This run uses the IHP SG13G2 PDK with a modified .lib file. The gates' delay, capacitance and power values were changed, so the results differ from those of the original IHP SG13G2. The other PDK files (.lef, .gds, wire RC) are unchanged.

**config.mk**
```make
export PLATFORM = ihp-sg13g2
export DESIGN_NAME = match_score_counter
export DESIGN_NICKNAME = d
export VERILOG_FILES = /design/src/rtl/score_pkg.sv /design/src/rtl/bcd_digit.sv /design/src/rtl/match_score_counter.sv
export SDC_FILE = /design/constraint.sdc
export NUM_CORES = 1
export LEC_CHECK = 0
export BUFFER_PORTS_ARGS = -buffer_cell sg13g2_buf_2
export CORE_MARGIN = 20
export CORE_UTILIZATION = 25
export DETAILED_ROUTE_END_ITERATION = 6
export LIB_FILES = /design/modified/sg13g2_stdcell_typ_1p20V_25C.lib
export PLACE_DENSITY = 0.55
export SYNTH_ARGS = -nofsm -noshare
export SYNTH_HDL_FRONTEND = slang
export SYNTH_SLANG_ARGS = --single-unit
export TNS_END_PERCENT = 1
```
**constraint.sdc**
```tcl
create_clock -name iClk -period 1.32 [get_ports iClk]
set_input_delay 0.066 -clock iClk [delete_from_list [all_inputs] [get_ports iClk]]
set_output_delay 0.066 -clock iClk [all_outputs]
set_load 0.02 [all_outputs]
```
**src/rtl/score_pkg.sv**
```systemverilog
// Shared definitions for the match score counter: BCD limit, FSM state type
// and the single-digit BCD increment helper.
package score_pkg;

  localparam logic [3:0] BCD_MAX = 4'd9;

  typedef enum logic {
    ST_ARMED = 1'b0,
    ST_HELD  = 1'b1
  } state_e;

  // Returns {cout, digit'}: a 9 with carry-in wraps to 0 and carries out.
  function automatic logic [4:0] bcd_inc(input logic [3:0] digit, input logic cin);
    logic [4:0] r;
    if (!cin) begin
      r = {1'b0, digit};
    end else if (digit >= BCD_MAX) begin
      r = {1'b1, 4'd0};
    end else begin
      r = {1'b0, digit + 4'd1};
    end
    return r;
  endfunction

endpackage

```
**src/rtl/bcd_digit.sv**
```systemverilog
// One BCD digit of the score: 4-bit register with ripple carry in/out and
// synchronous clear. The carry out is combinational from the register and
// carry in, so a chain of digits ripples within one clock.
module bcd_digit
  import score_pkg::*;
(
  input  logic       clk_i,
  input  logic       rst_ni,
  input  logic       clr_i,
  input  logic       cin_i,
  output logic [3:0] digit_o,
  output logic       cout_o
);

  logic [3:0] digit_q, digit_d;
  logic [4:0] inc;

  // Next digit value: clear wins, otherwise BCD increment on carry-in.
  always_comb begin
    inc     = bcd_inc(digit_q, cin_i);
    digit_d = clr_i ? 4'd0 : inc[3:0];
  end

  // Digit register with asynchronous reset.
  always_ff @(posedge clk_i or negedge rst_ni) begin
    if (!rst_ni) digit_q <= 4'd0;
    else         digit_q <= digit_d;
  end

  assign digit_o = digit_q;
  assign cout_o  = inc[4];

endmodule

```
**src/rtl/match_score_counter.sv**
```systemverilog
// Match score counter: counts switch-versus-memory match episodes (one count
// per episode) into a packed BCD score with a match pulse and sticky overflow.
// Optional build macro: SCORE_SATURATE_EN -- score saturates at all-9s instead
// of wrapping to 0.
//
// There is no request/response handshake: iValid is a pure qualifier. Operands
// are compared only on cycles where iValid is high; iValid low is a no-op.
module match_score_counter
  import score_pkg::*;
#(
  parameter int DATA_W = 8,
  parameter int DIGITS = 2
) (
  input  logic                  iClk,
  input  logic                  iRst,
  input  logic                  iValid,
  input  logic                  iClr,
  input  logic [DATA_W-1:0]     mem_value,
  input  logic [DATA_W-1:0]     iSW,
  output logic [4*DIGITS-1:0]   oDigits,
  output logic                  oMatch,
  output logic                  oOvf,
  output logic                  oArmed
);

  logic [1:0]    rst_sync_q;
  logic          rst_n;
  state_e        state_q, state_d;
  logic          eq, count;
  logic          inc_en, ovf_set;
  logic          match_q, ovf_q;
  logic [DIGITS:0] carry;

  // Reset synchroniser: asserts immediately, releases two edges later.
  always_ff @(posedge iClk or negedge iRst) begin
    if (!iRst) rst_sync_q <= 2'b00;
    else       rst_sync_q <= {rst_sync_q[0], 1'b1};
  end
  assign rst_n = rst_sync_q[1];

  assign eq = (mem_value == iSW);

  // Episode FSM: count once on an armed match, re-arm on a qualified mismatch.
  always_comb begin
    state_d = state_q;
    count   = 1'b0;
    case (state_q)
      ST_ARMED: if (iValid && eq) begin
        count   = 1'b1;
        state_d = ST_HELD;
      end
      ST_HELD: if (iValid && !eq) state_d = ST_ARMED;
      default: state_d = ST_ARMED;
    endcase
    if (iClr) begin
      state_d = ST_ARMED;
      count   = 1'b0;
    end
  end

  // FSM state register.
  always_ff @(posedge iClk or negedge rst_n) begin
    if (!rst_n) state_q <= ST_ARMED;
    else        state_q <= state_d;
  end

`ifdef SCORE_SATURATE_EN
  logic all9;

  // Saturation: at all-9s a counted match only flags overflow.
  always_comb begin
    all9 = 1'b1;
    for (int k = 0; k < DIGITS; k++) begin
      if (oDigits[4*k +: 4] != BCD_MAX) all9 = 1'b0;
    end
    inc_en  = count && !all9;
    ovf_set = (count && all9) || carry[DIGITS];
  end
`else
  // Wrap: carry out of the top digit means all-9s rolled to 0.
  always_comb begin
    inc_en  = count;
    ovf_set = carry[DIGITS];
  end
`endif

  assign carry[0] = inc_en;

  for (genvar k = 0; k < DIGITS; k++) begin : g_digit
    bcd_digit u_digit (
      .clk_i   (iClk),
      .rst_ni  (rst_n),
      .clr_i   (iClr),
      .cin_i   (carry[k]),
      .digit_o (oDigits[4*k +: 4]),
      .cout_o  (carry[k+1])
    );
  end

  // Match pulse and sticky overflow registers.
  always_ff @(posedge iClk or negedge rst_n) begin
    if (!rst_n) begin
      match_q <= 1'b0;
      ovf_q   <= 1'b0;
    end else begin
      match_q <= count;
      if (iClr)         ovf_q <= 1'b0;
      else if (ovf_set) ovf_q <= 1'b1;
    end
  end

  assign oMatch = match_q;
  assign oOvf   = ovf_q;
  assign oArmed = (state_q == ST_ARMED);

endmodule

```
**ihp-sg13g2_excerpts/config.mk**
```make
# Excerpt of ihp-sg13g2/config.mk
# A value set with ?= is a default, which the design's own settings replace.
export DONT_USE_CELLS += \
sg13g2_lgcp_1 \
sg13g2_sighold \
sg13g2_slgcp_1 \
sg13g2_dfrbp_2
export MIN_ROUTING_LAYER    ?= Metal2
export MAX_ROUTING_LAYER    ?= Metal5
```
**ihp-sg13g2_excerpts/tech.lef**
```lef
# Excerpt of ihp-sg13g2/lef/sg13g2_tech.lef
LAYER Metal1
  TYPE ROUTING ;
  DIRECTION HORIZONTAL ;
  PITCH 0.42 ;
  WIDTH 0.16 ;
END Metal1
LAYER Metal2
  TYPE ROUTING ;
  DIRECTION VERTICAL ;
  PITCH 0.48 ;
  WIDTH 0.20 ;
END Metal2
LAYER Metal3
  TYPE ROUTING ;
  DIRECTION HORIZONTAL ;
  PITCH 0.42 ;
  WIDTH 0.20 ;
END Metal3
LAYER Metal4
  TYPE ROUTING ;
  DIRECTION VERTICAL ;
  PITCH 0.48 ;
  WIDTH 0.20 ;
END Metal4
LAYER Metal5
  TYPE ROUTING ;
  DIRECTION HORIZONTAL ;
  PITCH 0.42 ;
  WIDTH 0.20 ;
END Metal5
# Excerpt of ihp-sg13g2/lef/sg13g2_stdcell.lef
SITE CoreSite
  CLASS CORE ;
  SIZE 0.48 BY 3.78 ;
END CoreSite
```
**ihp-sg13g2_excerpts/setRC.tcl**
```tcl
# Excerpt of ihp-sg13g2/setRC.tcl
# Resistance in kohm and capacitance in pF, per um of wire. Final timing uses extracted values instead.
set_layer_rc -layer Metal2 -resistance 2.53519E-03 -capacitance 1.69121E-04
set_layer_rc -layer Metal3 -resistance 1.54329E-03 -capacitance 1.82832E-04
set_layer_rc -layer Metal4 -resistance 6.31424E-04 -capacitance 1.66454E-04
set_layer_rc -layer Metal5 -resistance 6.84051E-04 -capacitance 8.57431E-05
set_wire_rc -signal -resistance 2.07259E-03 -capacitance 1.73072E-04
set_wire_rc -clock -resistance 2.48603E-03 -capacitance 1.44812E-04
```
**ihp-sg13g2_excerpts/modified/cells.lib**
```liberty
/* modified .lib: these are not the original PDK's values */
/* Excerpt of the modified library that the flow read. Cells: for some kinds of gate, the type with
   the most total area after synthesis of run 1. Some cells of the worst setup path after synthesis
   of run 1 are included. Delay tables are given for some arcs of that path, cut to the rows and
   columns near its slews and loads. The other tables are samples, cut to their first index points.
   Everything else is left out. */
/* /design/modified/sg13g2_stdcell_typ_1p20V_25C.lib (modified) */
library (sg13g2_stdcell_typ_1p20V_25C) {
  delay_model : table_lookup;
  capacitive_load_unit (1,pf);
  leakage_power_unit : "1pW";
  time_unit : "1ns";
  voltage_unit : "1V";
  nom_voltage : 1.2;
  power_lut_template (POWER_7x7ds1) {
    variable_1 : input_transition_time;
    variable_2 : total_output_net_capacitance;
  }
  lu_table_template (TIMING_DELAY_7x7ds1) {
    variable_1 : input_net_transition;
    variable_2 : total_output_net_capacitance;
  }
  power_lut_template (passive_POWER_7x1ds1) {
    variable_1 : input_transition_time;
  }
  cell (sg13g2_a21oi_1) {
    area : 9.072;
    cell_leakage_power : 137.372;
    pin (Y) {
      direction : "output";
      function : "!((A1*A2)+B1)";
      timing () {
        related_pin : "A2";
        timing_sense : negative_unate;
        timing_type : combinational;
        cell_rise (TIMING_DELAY_7x7ds1) {
          index_1 ("0.0186, 0.0966, 0.174");
          index_2 ("0.001, 0.0234");
          values ( \
            "0.0527477, 0.178993", \
            "0.0797995, 0.210852", \
            "0.0961306, 0.237577" \
          );
        }
      }
      internal_power () {
        related_pin : "B1";
        rise_power (POWER_7x7ds1) {
          index_1 ("0.0186, 0.0966, 0.174");
          index_2 ("0.001, 0.0234");
          values ( \
            "0.00156539, 0.00187772", \
            "0.0015239, 0.00170401", \
            "0.0016314, 0.00165057" \
          );
        }
      }
    }
    pin (A1) {
      direction : "input";
      capacitance : 0.00373726;
    }
    pin (A2) {
      direction : "input";
      capacitance : 0.00378137;
    }
    pin (B1) {
      direction : "input";
      capacitance : 0.00356908;
    }
  }
  cell (sg13g2_buf_1) {
    area : 7.2576;
    cell_leakage_power : 127.968;
    pin (X) {
      direction : "output";
      function : "A";
      timing () {
        related_pin : "A";
        timing_sense : positive_unate;
        timing_type : combinational;
        cell_rise (TIMING_DELAY_7x7ds1) {
          index_1 ("0.0186, 0.0966, 0.174");
          index_2 ("0.001, 0.0234");
          values ( \
            "0.0432398, 0.100324", \
            "0.0721876, 0.129828", \
            "0.0902956, 0.148578" \
          );
        }
      }
    }
    pin (A) {
      direction : "input";
      capacitance : 0.00237656;
    }
  }
  cell (sg13g2_dfrbpq_1) {
    area : 48.9888;
    cell_leakage_power : 541.147;
    pin (Q) {
      direction : "output";
      function : "IQ";
      timing () {
        related_pin : "CLK";
        timing_sense : non_unate;
        timing_type : rising_edge;
        cell_rise (TIMING_DELAY_7x7ds1) {
          index_1 ("0.0186, 0.0966, 0.174");
          index_2 ("0.0234, 0.039, 0.0648");
          values ( \
            "0.232634, 0.278116, 0.353579", \
            "0.272687, 0.318291, 0.393378", \
            "0.299513, 0.345105, 0.420181" \
          );
        }
      }
    }
    pin (CLK) {
      direction : "input";
      capacitance : 0.00368367;
      internal_power () {
        rise_power (passive_POWER_7x1ds1) {
          index_1 ("0.0186, 0.0966");
          values ( \
            "0.0127038, 0.0122596" \
          );
        }
      }
    }
    pin (D) {
      direction : "input";
      capacitance : 0.00188809;
    }
    pin (RESET_B) {
      direction : "input";
      capacitance : 0.00676526;
    }
    ff (IQ,IQN) {
      clear : "RESET_B'";
      clocked_on : "CLK";
      next_state : "D";
    }
  }
  cell (sg13g2_inv_1) {
    area : 5.4432;
    cell_leakage_power : 78.754;
    pin (Y) {
      direction : "output";
      function : "!(A)";
      timing () {
        related_pin : "A";
        timing_sense : negative_unate;
        timing_type : combinational;
        cell_rise (TIMING_DELAY_7x7ds1) {
          index_1 ("0.0186, 0.0966");
          index_2 ("0.001, 0.0234, 0.039");
          values ( \
            "0.0199478, 0.08235, 0.124293", \
            "0.0386384, 0.123558, 0.167172" \
          );
        }
      }
    }
    pin (A) {
      direction : "input";
      capacitance : 0.0031542;
    }
  }
  cell (sg13g2_mux2_1) {
    area : 18.144;
    cell_leakage_power : 293.143;
    pin (X) {
      direction : "output";
      function : "(!S*A0)+(S*A1)";
      timing () {
        related_pin : "A0";
        timing_sense : positive_unate;
        timing_type : combinational;
        cell_rise (TIMING_DELAY_7x7ds1) {
          index_1 ("0.0186, 0.0966, 0.174");
          index_2 ("0.001, 0.0234");
          values ( \
            "0.0855388, 0.162", \
            "0.12399, 0.200812", \
            "0.150155, 0.227944" \
          );
        }
      }
    }
    pin (A0) {
      direction : "input";
      capacitance : 0.00280836;
    }
    pin (A1) {
      direction : "input";
      capacitance : 0.00291346;
    }
    pin (S) {
      direction : "input";
      capacitance : 0.00510081;
    }
  }
  cell (sg13g2_nand2_1) {
    area : 7.2576;
    cell_leakage_power : 93.4324;
    pin (Y) {
      direction : "output";
      function : "!(A*B)";
    }
    pin (A) {
      direction : "input";
      capacitance : 0.00328996;
    }
    pin (B) {
      direction : "input";
      capacitance : 0.00339506;
    }
  }
  cell (sg13g2_nand3b_1) {
    area : 12.7008;
    pin (Y) {
      direction : "output";
      function : "!(!A_N*B*C)";
      timing () {
        related_pin : "A_N";
        timing_sense : positive_unate;
        timing_type : combinational;
        cell_fall (TIMING_DELAY_7x7ds1) {
          index_1 ("0.0186, 0.0966");
          index_2 ("0.001, 0.0234, 0.039");
          values ( \
            "0.0814785, 0.229041, 0.328894", \
            "0.115249, 0.262832, 0.362971" \
          );
        }
      }
    }
    pin (A_N) {
      direction : "input";
      capacitance : 0.00253372;
    }
    pin (B) {
      direction : "input";
      capacitance : 0.00338932;
    }
    pin (C) {
      direction : "input";
      capacitance : 0.00340842;
    }
  }
  cell (sg13g2_nor2_1) {
    area : 7.2576;
    cell_leakage_power : 92.0451;
    pin (Y) {
      direction : "output";
      function : "!(A+B)";
    }
    pin (A) {
      direction : "input";
      capacitance : 0.00361841;
    }
    pin (B) {
      direction : "input";
      capacitance : 0.00347368;
    }
  }
  cell (sg13g2_nor3_1) {
    area : 9.072;
    pin (Y) {
      direction : "output";
      function : "!(A+B+C)";
      timing () {
        related_pin : "A";
        timing_sense : negative_unate;
        timing_type : combinational;
        cell_fall (TIMING_DELAY_7x7ds1) {
          index_1 ("0.174, 0.3294, 0.6408");
          index_2 ("0.001, 0.0234, 0.039");
          values ( \
            "0.0844549, 0.176346, 0.221655", \
            "0.112099, 0.236194, 0.293395", \
            "0.149212, 0.323661, 0.401424" \
          );
        }
      }
    }
    pin (A) {
      direction : "input";
      capacitance : 0.00358307;
    }
    pin (B) {
      direction : "input";
      capacitance : 0.00359649;
    }
    pin (C) {
      direction : "input";
      capacitance : 0.00344952;
    }
  }
  cell (sg13g2_o21ai_1) {
    area : 9.072;
    cell_leakage_power : 116.509;
    pin (Y) {
      direction : "output";
      function : "!((A1+A2)*B1)";
      timing () {
        related_pin : "A1";
        timing_sense : negative_unate;
        timing_type : combinational;
        cell_rise (TIMING_DELAY_7x7ds1) {
          index_1 ("0.0186, 0.0966, 0.174");
          index_2 ("0.001, 0.0234, 0.039");
          values ( \
            "0.0507995, 0.169957, 0.251548", \
            "0.0724647, 0.194584, 0.276391", \
            "0.0865518, 0.215661, 0.297767" \
          );
        }
      }
    }
    pin (A1) {
      direction : "input";
      capacitance : 0.00438302;
    }
    pin (A2) {
      direction : "input";
      capacitance : 0.00434278;
    }
    pin (B1) {
      direction : "input";
      capacitance : 0.00417252;
    }
  }
  cell (sg13g2_or4_1) {
    area : 14.5152;
    cell_leakage_power : 99.2872;
    pin (X) {
      direction : "output";
      function : "(A+B+C+D)";
    }
    pin (A) {
      direction : "input";
      capacitance : 0.00295015;
    }
    pin (B) {
      direction : "input";
      capacitance : 0.00284675;
    }
    pin (C) {
      direction : "input";
      capacitance : 0.0028094;
    }
    pin (D) {
      direction : "input";
      capacitance : 0.00271581;
    }
  }
  cell (sg13g2_or4_2) {
    area : 16.3296;
    pin (X) {
      direction : "output";
      function : "(A+B+C+D)";
      timing () {
        related_pin : "D";
        timing_sense : positive_unate;
        timing_type : combinational;
        cell_fall (TIMING_DELAY_7x7ds1) {
          index_1 ("0.0186, 0.0966, 0.174");
          index_2 ("0.001, 0.0468, 0.078");
          values ( \
            "0.177479, 0.277593, 0.320702", \
            "0.202073, 0.301944, 0.345069", \
            "0.227508, 0.327689, 0.370623" \
          );
        }
      }
    }
    pin (A) {
      direction : "input";
      capacitance : 0.00292743;
    }
    pin (B) {
      direction : "input";
      capacitance : 0.00284445;
    }
    pin (C) {
      direction : "input";
      capacitance : 0.00280839;
    }
    pin (D) {
      direction : "input";
      capacitance : 0.00271099;
    }
  }
  cell (sg13g2_tiehi) {
    area : 7.2576;
    cell_leakage_power : 81.8732;
    pin (L_HI) {
      direction : "output";
      function : "1";
    }
  }
  cell (sg13g2_xnor2_1) {
    area : 14.5152;
    cell_leakage_power : 134.389;
    pin (Y) {
      direction : "output";
      function : "!(A^B)";
      timing () {
        related_pin : "A";
        timing_sense : non_unate;
        timing_type : combinational;
        cell_rise (TIMING_DELAY_7x7ds1) {
          index_1 ("0.0186, 0.0966");
          index_2 ("0.001, 0.0234, 0.039");
          values ( \
            "0.0739787, 0.253524, 0.375832", \
            "0.111435, 0.297273, 0.420075" \
          );
        }
      }
      internal_power () {
        related_pin : "B";
        rise_power (POWER_7x7ds1) {
          index_1 ("0.0186, 0.0966, 0.174");
          index_2 ("0.001, 0.0234");
          values ( \
            "0.00986378, 0.00982278", \
            "0.00944566, 0.00964115", \
            "0.00945258, 0.00965843" \
          );
        }
      }
    }
    pin (A) {
      direction : "input";
      capacitance : 0.00736454;
    }
    pin (B) {
      direction : "input";
      capacitance : 0.00666569;
    }
  }
}
```
# results with the modified .lib
Word level (Yosys, flattened, before mapping)
Cells that the tools add are included.
Storage, ports and cells
  flip-flop bits (word level): 13
  input port bits: 20
  output and inout port bits: 11
  word-level logic and storage cells: 32
Operators by class
  add/sub/neg operators: 2
  order comparisons: 2
  eq/ne operators: 1
  muxes and demuxes: 14
  bitwise operators: 1
  reduce and logical (&&, ||, !) cells: 6
Operator list (number)
  2-to-1 mux 5 bit: 4
  adder 4 x 1 -> 4 bit, second input constant: 2
  == test 8 bit: 1
  >= comparator 4 bit, second input constant: 2
  2-to-1 mux 4 bit: 2
  2-to-1 mux 1 bit: 7
  nonzero test 2 bit: 3
  logical AND 1 bit: 2
  one-hot mux 1 bit (2 select lines): 1
  logical NOT 1 bit: 1
  NOT 1 bit: 1

Logic depth before layout (Yosys ltp)
Gate-level depths: netlist of run 1.
  depth after elaboration: 9
  depth in mapped cells: 6
  depth with buffers taken out: 5

By module
From an unflattened synthesis of run 1, not the netlist that was laid out.
Second synthesis, totals
  cell total of the unflattened synthesis: 79
  area total of the unflattened synthesis: 1259.1 um^2
Modules (own cells, without submodules)
  bcd_digit: times used 2, cells an instance 25, area each 384.6 um^2
  match_score_counter: times used 1, cells an instance 29, area each 489.9 um^2

Least setup slack after synthesis of run 1
Ideal clock, no wire load.
  path type: register to register
  start: register g_digit[0].u_digit.digit_q[1]
  end: register g_digit[1].u_digit.digit_q[3]
  setup time: 0.134 ns
  arrival: 1.037 ns
  slack: 0.149 ns
  stages on the path, launching flop included: 6
  path buffers: 0
  path through: dfrbpq_1 -> nor3_1 -> nand3b_1 -> or4_2 -> or4_1 -> a21oi_1
Between the ends
  cells in the longest elaborated chain, start to end: 4
RTL lines
  start: declaration: line bcd_digit.sv:15  | logic [3:0] digit_q, digit_d;
  start signal: assignment: line bcd_digit.sv:27  | else digit_q <= digit_d;
  >= comparator 4 bit: line score_pkg.sv:17  | end else if (digit >= BCD_MAX) begin
  2-to-1 mux 5 bit: line score_pkg.sv:17
  2-to-1 mux 5 bit: line score_pkg.sv:15  | if (!cin) begin
  nonzero test 2 bit (no line)
  end signal: assignment: line bcd_digit.sv:27
  end: declaration: line bcd_digit.sv:15
Every way passes these cells. The select of a mux whose other input is x is not followed.
A chain may end at the register's enable or synchronous reset.

Worst setup path after layout of run 1
  start: register state_q
  end: register g_digit[1].u_digit.digit_q[2]
Between the ends
  cells in the longest elaborated chain, start to end: 4
RTL lines
  start: declaration: line match_score_counter.sv:28  | state_e state_q, state_d;
  start signal: assignment: line match_score_counter.sv:64  | else state_q <= state_d;
  2-to-1 mux 1 bit: line match_score_counter.sv:47  | case (state_q)
  2-to-1 mux 1 bit: line match_score_counter.sv:55  | if (iClr) begin
  2-to-1 mux 5 bit: line score_pkg.sv:15
  nonzero test 2 bit (no line)
Every way passes these cells. The select of a mux whose other input is x is not followed.

Cells and area after synthesis of run 1, for the excerpt's cell types
Cells by type
  dfrbpq_1: number 13, area 636.9 um^2
  xnor2_1: number 8, area 116.1 um^2
  a21oi_1: number 10, area 90.7 um^2
  or4_1: number 6, area 87.1 um^2
  o21ai_1: number 6, area 54.4 um^2
  nand2_1: number 7, area 50.8 um^2
  inv_1: number 7, area 38.1 um^2
  nor2_1: number 5, area 36.3 um^2
  nor3_1: number 3, area 27.2 um^2
  nand3b_1: number 2, area 25.4 um^2
  mux2_1: number 1, area 18.1 um^2
  or4_2: number 1, area 16.3 um^2
  buf_1: number 2, area 14.5 um^2
  tiehi: number 1, area 7.3 um^2
  types not in the excerpt (9): number 11, area 134.3 um^2
  total: number 83, area 1353.5 um^2

Worst setup path after synthesis of run 1, arc by arc
Ideal clock, no wire load.
Start of the path
  path type: register to register
  clock arrival at the launching flip-flop: 0.0000 ns
Arcs
  dfrbpq_1: timing arc CLK to Q, edge in and out rise to rise, input slew 0.0000 ns, fanout 7, load 0.0423 pF, arc delay 0.2783 ns
  nor3_1: timing arc A to Y, edge in and out rise to fall, input slew 0.1879 ns, fanout 3, load 0.0091 pF, arc delay 0.1213 ns
  nand3b_1: timing arc A_N to Y, edge in and out fall to fall, input slew 0.0818 ns, fanout 2, load 0.0090 pF, arc delay 0.1613 ns
  or4_2: timing arc D to X, edge in and out fall to fall, input slew 0.1161 ns, fanout 3, load 0.0103 pF, arc delay 0.2287 ns
  or4_1: timing arc C to X, edge in and out fall to fall, input slew 0.0620 ns, fanout 1, load 0.0037 pF, arc delay 0.1815 ns
  a21oi_1: timing arc A2 to Y, edge in and out fall to rise, input slew 0.0422 ns, fanout 1, load 0.0019 pF, arc delay 0.0659 ns
At the end point
  arrival: 1.0370 ns
  data required time: 1.1863 ns
  slack: 0.1493 ns

# results with the modified .lib
==> results of run 1 <==
cell families after synthesis:
family	after synthesis	share of synthesized area [%]
xor+xnor	8	8.58
simple gates	32	24.8
mux	1	1.34
buf+inv	10	4.96
compound gates	18	12.7
other cells	1	0.536
flops	13	47.1
flip-flops by register name, summed over array words and instances, names as in the netlist:
register / cells
state_q: 1
g_digit.u_digit.digit_o: 8
oOvf: 1
oMatch: 1
rst_sync_q: 2
final cells by class:
cell class | instances | area (um2) | share of cell area, %
clock buffers | 4 | 58.1 | 3.39
inverters | 7 | 38.1 | 2.22
multi-input cells | 59 | 642 | 37.5
flip-flops and latches | 13 | 637 | 37.2
tie cells | 1 | 7.26 | 0.424
repair buffers | 38 | 330 | 19.3
routing by layer:
metal   share of wire [%]  GRT usage [%]  vias up  routed length [um]
Metal1                  -              -      376                   -
Metal3                 37           4.56        2                1100
Metal4               0.24              0        0                   7
Metal2                 63           9.58      296                1850
Metal5                  0              0        -                   0
power breakdown:
part           switching (mW)  internal (mW)
logic                  0.0304         0.0276
registers             0.00602          0.616
clock network          0.0974         0.0913
total                   0.134          0.734
worst paths after layout:
check / to / slack (ps) / cells past startpoint
hold reg to reg: rst_sync_q[1] / 210 / 0
max in group asynchronous: g_digit[0].u_digit.digit_o[1] / 620 / 1
min in group asynchronous: rst_sync_q[0] / 80 / 1
hold / removal: g_digit[0].u_digit.digit_o[2] / 60 / 2
setup / recovery: g_digit[1].u_digit.digit_o[2] / 180 / 5
setup reg to reg: g_digit[1].u_digit.digit_o[2] / 180 / 5
placed cells by master (no fill, tap or decap):
cell / count
nand3_1: 1
a21o_1: 1
or4_1: 6
nor3_1: 3
nand4_1: 2
tiehi: 1
o21ai_1: 6
nand3b_1: 2
mux2_1: 1
buf_4: 4
inv_1: 7
nor2_1: 5
a21oi_1: 10
dfrbpq_1: 13
or4_2: 1
xnor2_1: 8
nor4_2: 1
nand2_1: 7
nor2b_1: 1
a21oi_2: 1
nand2b_1: 2
buf_2: 30
or3_1: 1
buf_1: 8
==> summary.txt, run 1 <==
STA
  • Final Hold Viols: 0
  • Max-fanout violation count: 0
  • Final worst-path cycle share: 86.1%
  • Worst setup margin: 184 ps
  • Achievable frequency: 880 MHz
  • Worst-Margin Slew: 268 ps
  • Setup violators final: 0
  • Setup TNS: 0 ps
  • Slew Viols, Final: 0
  • Rel. slew slack: 89.3%
  • Fin Hold WS: 57.8 ps
  • Post-route minimum period: 1140 ps
  • RSZ-0062 raised after global routing: false
  • Clock Skew: 4.18 ps

Clock tree
  • Worst skew pair latency: 160 ps
  • H-tree Lvls: 1
  • Root Buffer Master: buf_4
  • CTS sink cnt: 13
  • Clock Tree Buf Depth: 2
  • CTS tree: done
  • Post-CTS Setup Inserts: 0
  • CTS clk-pin slew, worst paths: 50 ps
  • Hold buffer count at cts: 0
  • Post_cts resized: 0
  • Total CTS buffers: 3

Synthesis
  • Top FF cell, synth: dfrbpq_1
  • Yosys cell types: 23
  • Yosys reg bits: 13
  • Top post-synthesis cells by area: dfrbpq_1 (47%), xnor2_1 (8.6%), a21oi_1 (6.7%), or4_1 (6.4%), o21ai_1 (4.0%)
  • Top-count cell post-synth: dfrbpq_1
  • Post-synthesis sequential area ratio: 47.1%
  • Cell area after synthesis: 0.00135 mm2
  • Largest area contributor in the netlist: dfrbpq_1
  • Synth top area share: 47.1%
  • Post-synth top cells: dfrbpq_1 (13), a21oi_1 (10), xnor2_1 (8)
  • Synth Instances: 83
  • Syn Nets: 103
  • Mean Syn Cell Area: 16.3 um2
  • Synth warn: 1

Floorplan
  • Core ar.: 0.00496 mm2
  • Initial Utilization: 27.3%
  • Tap Cells: 0
  • Chip Width: 114 um
  • Full die area: 0.0129 mm2
  • Ports: 31
  • Chip height: 114 um
  • Row count: 18

Drt
  • DR WL/cell: 24.2 um
  • Antenna Violating Nets Remaining: 0
  • DR vias/cell: 5.52
  • DRT Pass-1 Iters: 4
  • Total number of vias: 674
  • Total wire length: 2950 um
  • DRC: 0
  • Initial DRC count: 29

Place
  • IO buf count: 30
  • Post-Place Worst Slack: 113 ps
  • Gp weighted congestion: 0.471
  • DP Cell Count: 118
  • Placed inst area: 0.00165 mm2
  • DPL Wire Length: 2480 um

Final layout
  • Util after Layout: 34.5%
  • Diodes inserted: 0
  • Fillers: 336
  • Layout cell share with drive strength beyond 1: 30.3%
  • Layout area overhead: 26.5%
  • Post-Layout Inst Area: 0.00171 mm2
  • Non-Filler Instances: 122
  • Net count, final: 143

Run status
  • Status: finished, final reports clean

GRT
  • Vias in the first global route: 702
  • Largest net degree at the start of global routing: 9
  • Global route overflow: 0
  • GRT Util Overall: 3.37%
  • First-pass GRT wire length: 4610 um
  • Initial antenna violation count: 0

Worst setup path
  • Crit path max fanout: 4
  • CP Launch Type: register
  • Critical Path RT: 1340 ps
  • Critical Path Start: state_q
  • Data arrival, critical path: 1160 ps
  • Worst setup EP type: register
  • Crit path max-delay cell type: mux2_1
  • Delay-heaviest family, CP: simple AND/OR/NAND/NOR gates
  • Slowest cell delay on critical path: 240 ps
  • Worst r2r src: state_q
  • Critical path type: register to register
  • WP buf/inv: 1
  • Cells along the critical path: inv_1 -> nand3b_1 -> nor4_2 -> mux2_1 -> a21oi_1

Hold path
  • Worst Hold Class: input pin to register
  • Hold Path Origin: iClr

Pwr
  • Pwr Total: 0.868 mW
  • PD cells: 507 mW/mm2
  • Pleak: 287 nW
  • Peak VDD IR: 0.00371 V

Flow run
  • Max-cap violation count: 0
(Power assumes the default switching activity.)
==> inputs of run 2 (changes only) <==
- ABC_AREA: unset -> 1
- TNS_END_PERCENT: 1 -> unset
# results with the modified .lib
==> summary.txt, run 2 <==
Worst setup path
  • Cells along the critical path: buf_2 -> inv_4 -> nand2_2 -> nand2_2 -> nor2_2 -> nand2_2 -> nor2_2 -> nand3_1 -> nor2_2 -> nand3_1 -> o21ai_1
  • Reg2reg setup slack: 310 ps
  • Delay-heaviest family, CP: simple AND/OR/NAND/NOR gates
  • Reg2Reg Depth: 7
  • Critical Path RT: 1340 ps
  • Crit path max fanout: 7
  • Crit path max-delay cell type: nor2_2
  • Slowest cell delay on critical path: 190 ps
  • Critical path type: input pin to register
  • Worst setup EP type: register
  • Worst r2r src: g_digit[0].u_digit.digit_o[0]
  • R2r endpoint: oOvf
  • WP buf/inv: 2
  • CP Launch Type: input pin
  • Data arrival, critical path: 1040 ps

Hold path
  • Worst Hold Class: input pin to register
  • WHS Endpoint: state_q
  • Cell depth of the worst hold path: 2
  • Hold Path Origin: iClr

STA
  • Rel. slew slack: 88.7%
  • Worst-Margin Slew: 283 ps
  • Worst setup margin: 303 ps
  • Post-route minimum period: 1020 ps
  • Fin Hold WS: 45.7 ps
  • Clock Skew: 2.59 ps
  • Max-fanout violation count: 0
  • Slew Viols, Final: 0
  • Final worst-path cycle share: 77.1%
  • Achievable frequency: 983 MHz
  • Setup TNS: 0 ps
  • Final Hold Viols: 0
  • Setup violators final: 0
  • RSZ-0062 raised after global routing: false

Drt
  • DRC: 0
  • DR WL/cell: 20.0 um
  • Total number of vias: 714
  • Metal3 WL: 963 um
  • DRT Pass-1 Iters: 3
  • Metal4 WL post-DR: 65 um
  • Initial DRC count: 12
  • Total wire length: 2870 um
  • DR vias/cell: 4.99
  • Antenna Violating Nets Remaining: 0
  • WL Metal2: 1840 um

Final layout
  • Fillers: 381
  • Max reg flops: 8
  • Commonest non-fill, non-tap cell in the layout: buf_2
  • Post-Layout Inst Area: 0.00176 mm2
  • Layout area overhead: 24.4%
  • Layout cell share with drive strength beyond 1: 40.6%
  • Diodes inserted: 0
  • Net count, final: 164
  • Commonest non-fill, non-tap cells in the layout: buf_2 (30), nand2_1 (22), inv_1 (13), dfrbpq_1 (13)

GRT
  • First-pass GRT wire length: 4640 um
  • GRT Util Overall: 3.24%
  • Initial antenna violation count: 0
  • Largest net degree at the start of global routing: 9
  • Vias in the first global route: 755
  • Global route overflow: 0

Synthesis
  • Mean Syn Cell Area: 13.2 um2
  • Top post-synthesis cells by area: dfrbpq_1 (45%), nand2_1 (11%), nand2_2 (8.5%), o21ai_1 (7.1%), inv_1 (5.0%)
  • Synth top area share: 45.1%
  • Synth warn: 1
  • Post-synth top cells: nand2_1 (22), dfrbpq_1 (13), inv_1 (13)
  • Post-synthesis sequential area ratio: 45.1%
  • Top FF cell, synth: dfrbpq_1
  • Top-count cell post-synth: nand2_1
  • Syn Nets: 127
  • Synth Instances: 107
  • Largest area contributor in the netlist: dfrbpq_1
  • Cell area after synthesis: 0.00141 mm2
  • Yosys reg bits: 13
  • Yosys cell types: 16

Flow run
  • Max-cap violation count: 0

Floorplan
  • Full die area: 0.0133 mm2
  • Chip height: 115 um
  • Chip Width: 115 um
  • Core ar.: 0.00538 mm2
  • Row count: 19
  • Initial Utilization: 26.3%
  • Ports: 31
  • Tap Cells: 0

Clock tree
  • Clock Tree Buf Depth: 2
  • Worst skew pair latency: 150 ps
  • H-tree Lvls: 1
  • CTS sink cnt: 13
  • Root Buffer Master: buf_4
  • Post-CTS Setup Inserts: 0
  • CTS tree: done
  • Hold buffer count at cts: 0
  • Total CTS buffers: 3
  • CTS clk-pin slew, worst paths: 50 ps
  • Post_cts resized: 0

Pwr
  • Pleak: 319 nW
  • Peak VDD IR: 0.00416 V
  • Pwr Total: 0.869 mW
  • PD cells: 494 mW/mm2

Place
  • Placed inst area: 0.00170 mm2
  • Gp weighted congestion: 0.471
  • IO buf count: 30
  • DPL Wire Length: 2510 um
  • Post-Place Worst Slack: 108 ps

Run status
  • Status: finished, final reports clean
[run 2: stage by stage]
stage / utilization, % / std cells
finish: 32.7 / 143
global route: 32.7 / 143
CTS: 32.7 / 143
detailed placement: 31.6 / 139
global placement: 31.6 / 139
floorplan: - / 107
[run 2: routing by layer]
metal | global-route usage, % | part of all wire [%] | vias up
Metal1 | - | - | 410
Metal2 | 9.66 | 64 | 290
Metal3 | 4.01 | 34 | 14
Metal4 | 0 | 2.3 | 0
Metal5 | 0 | 0 | -
[run 2: where the power goes]
| group | internal [mW] | total [mW] | switching [mW] |
|---|---|---|---|
| clock | 0.0913 | 0.188 | 0.0963 |
| combinational | 0.0290 | 0.0656 | 0.0366 |
| sequential | 0.612 | 0.616 | 0.00396 |
[run 2: worst max-delay path by stage]
stage | start | to | depth (start not counted)
after CTS | mem_value[6] | g_digit[1].u_digit.digit_o[0] | 11
after global routing | mem_value[6] | g_digit[1].u_digit.digit_o[0] | 11
final | mem_value[6] | g_digit[1].u_digit.digit_o[0] | 11
after global placement | mem_value[6] | g_digit[1].u_digit.digit_o[0] | 11
after floorplan | g_digit[0].u_digit.digit_o[0] | oOvf | 7
after detailed placement | mem_value[6] | g_digit[1].u_digit.digit_o[0] | 11
[run 2: cell type report]
class,instances,area (um2),area share [%]
Multi-Input combinational cell,72,633,36.0
Timing Repair Buffer,32,287,16.3
Tie cell,1,7.26,0.413
Inverter,21,136,7.74
Sequential cell,13,637,36.2
Clock buffer,4,58.1,3.30
[run 2: kinds of logic (layout without fill, tap and decap cells)]
| family | Yosys count | after routing | synth area share, % |
|---|---|---|---|
| AO/OA/AOI/OAI | 16 | 16 | 10.3 |
| buffers and inverters | 21 | 57 | 9.63 |
| flip-flops | 13 | 13 | 45.1 |
| other | 1 | 1 | 0.513 |
| AND/OR/NAND/NOR | 56 | 56 | 34.5 |
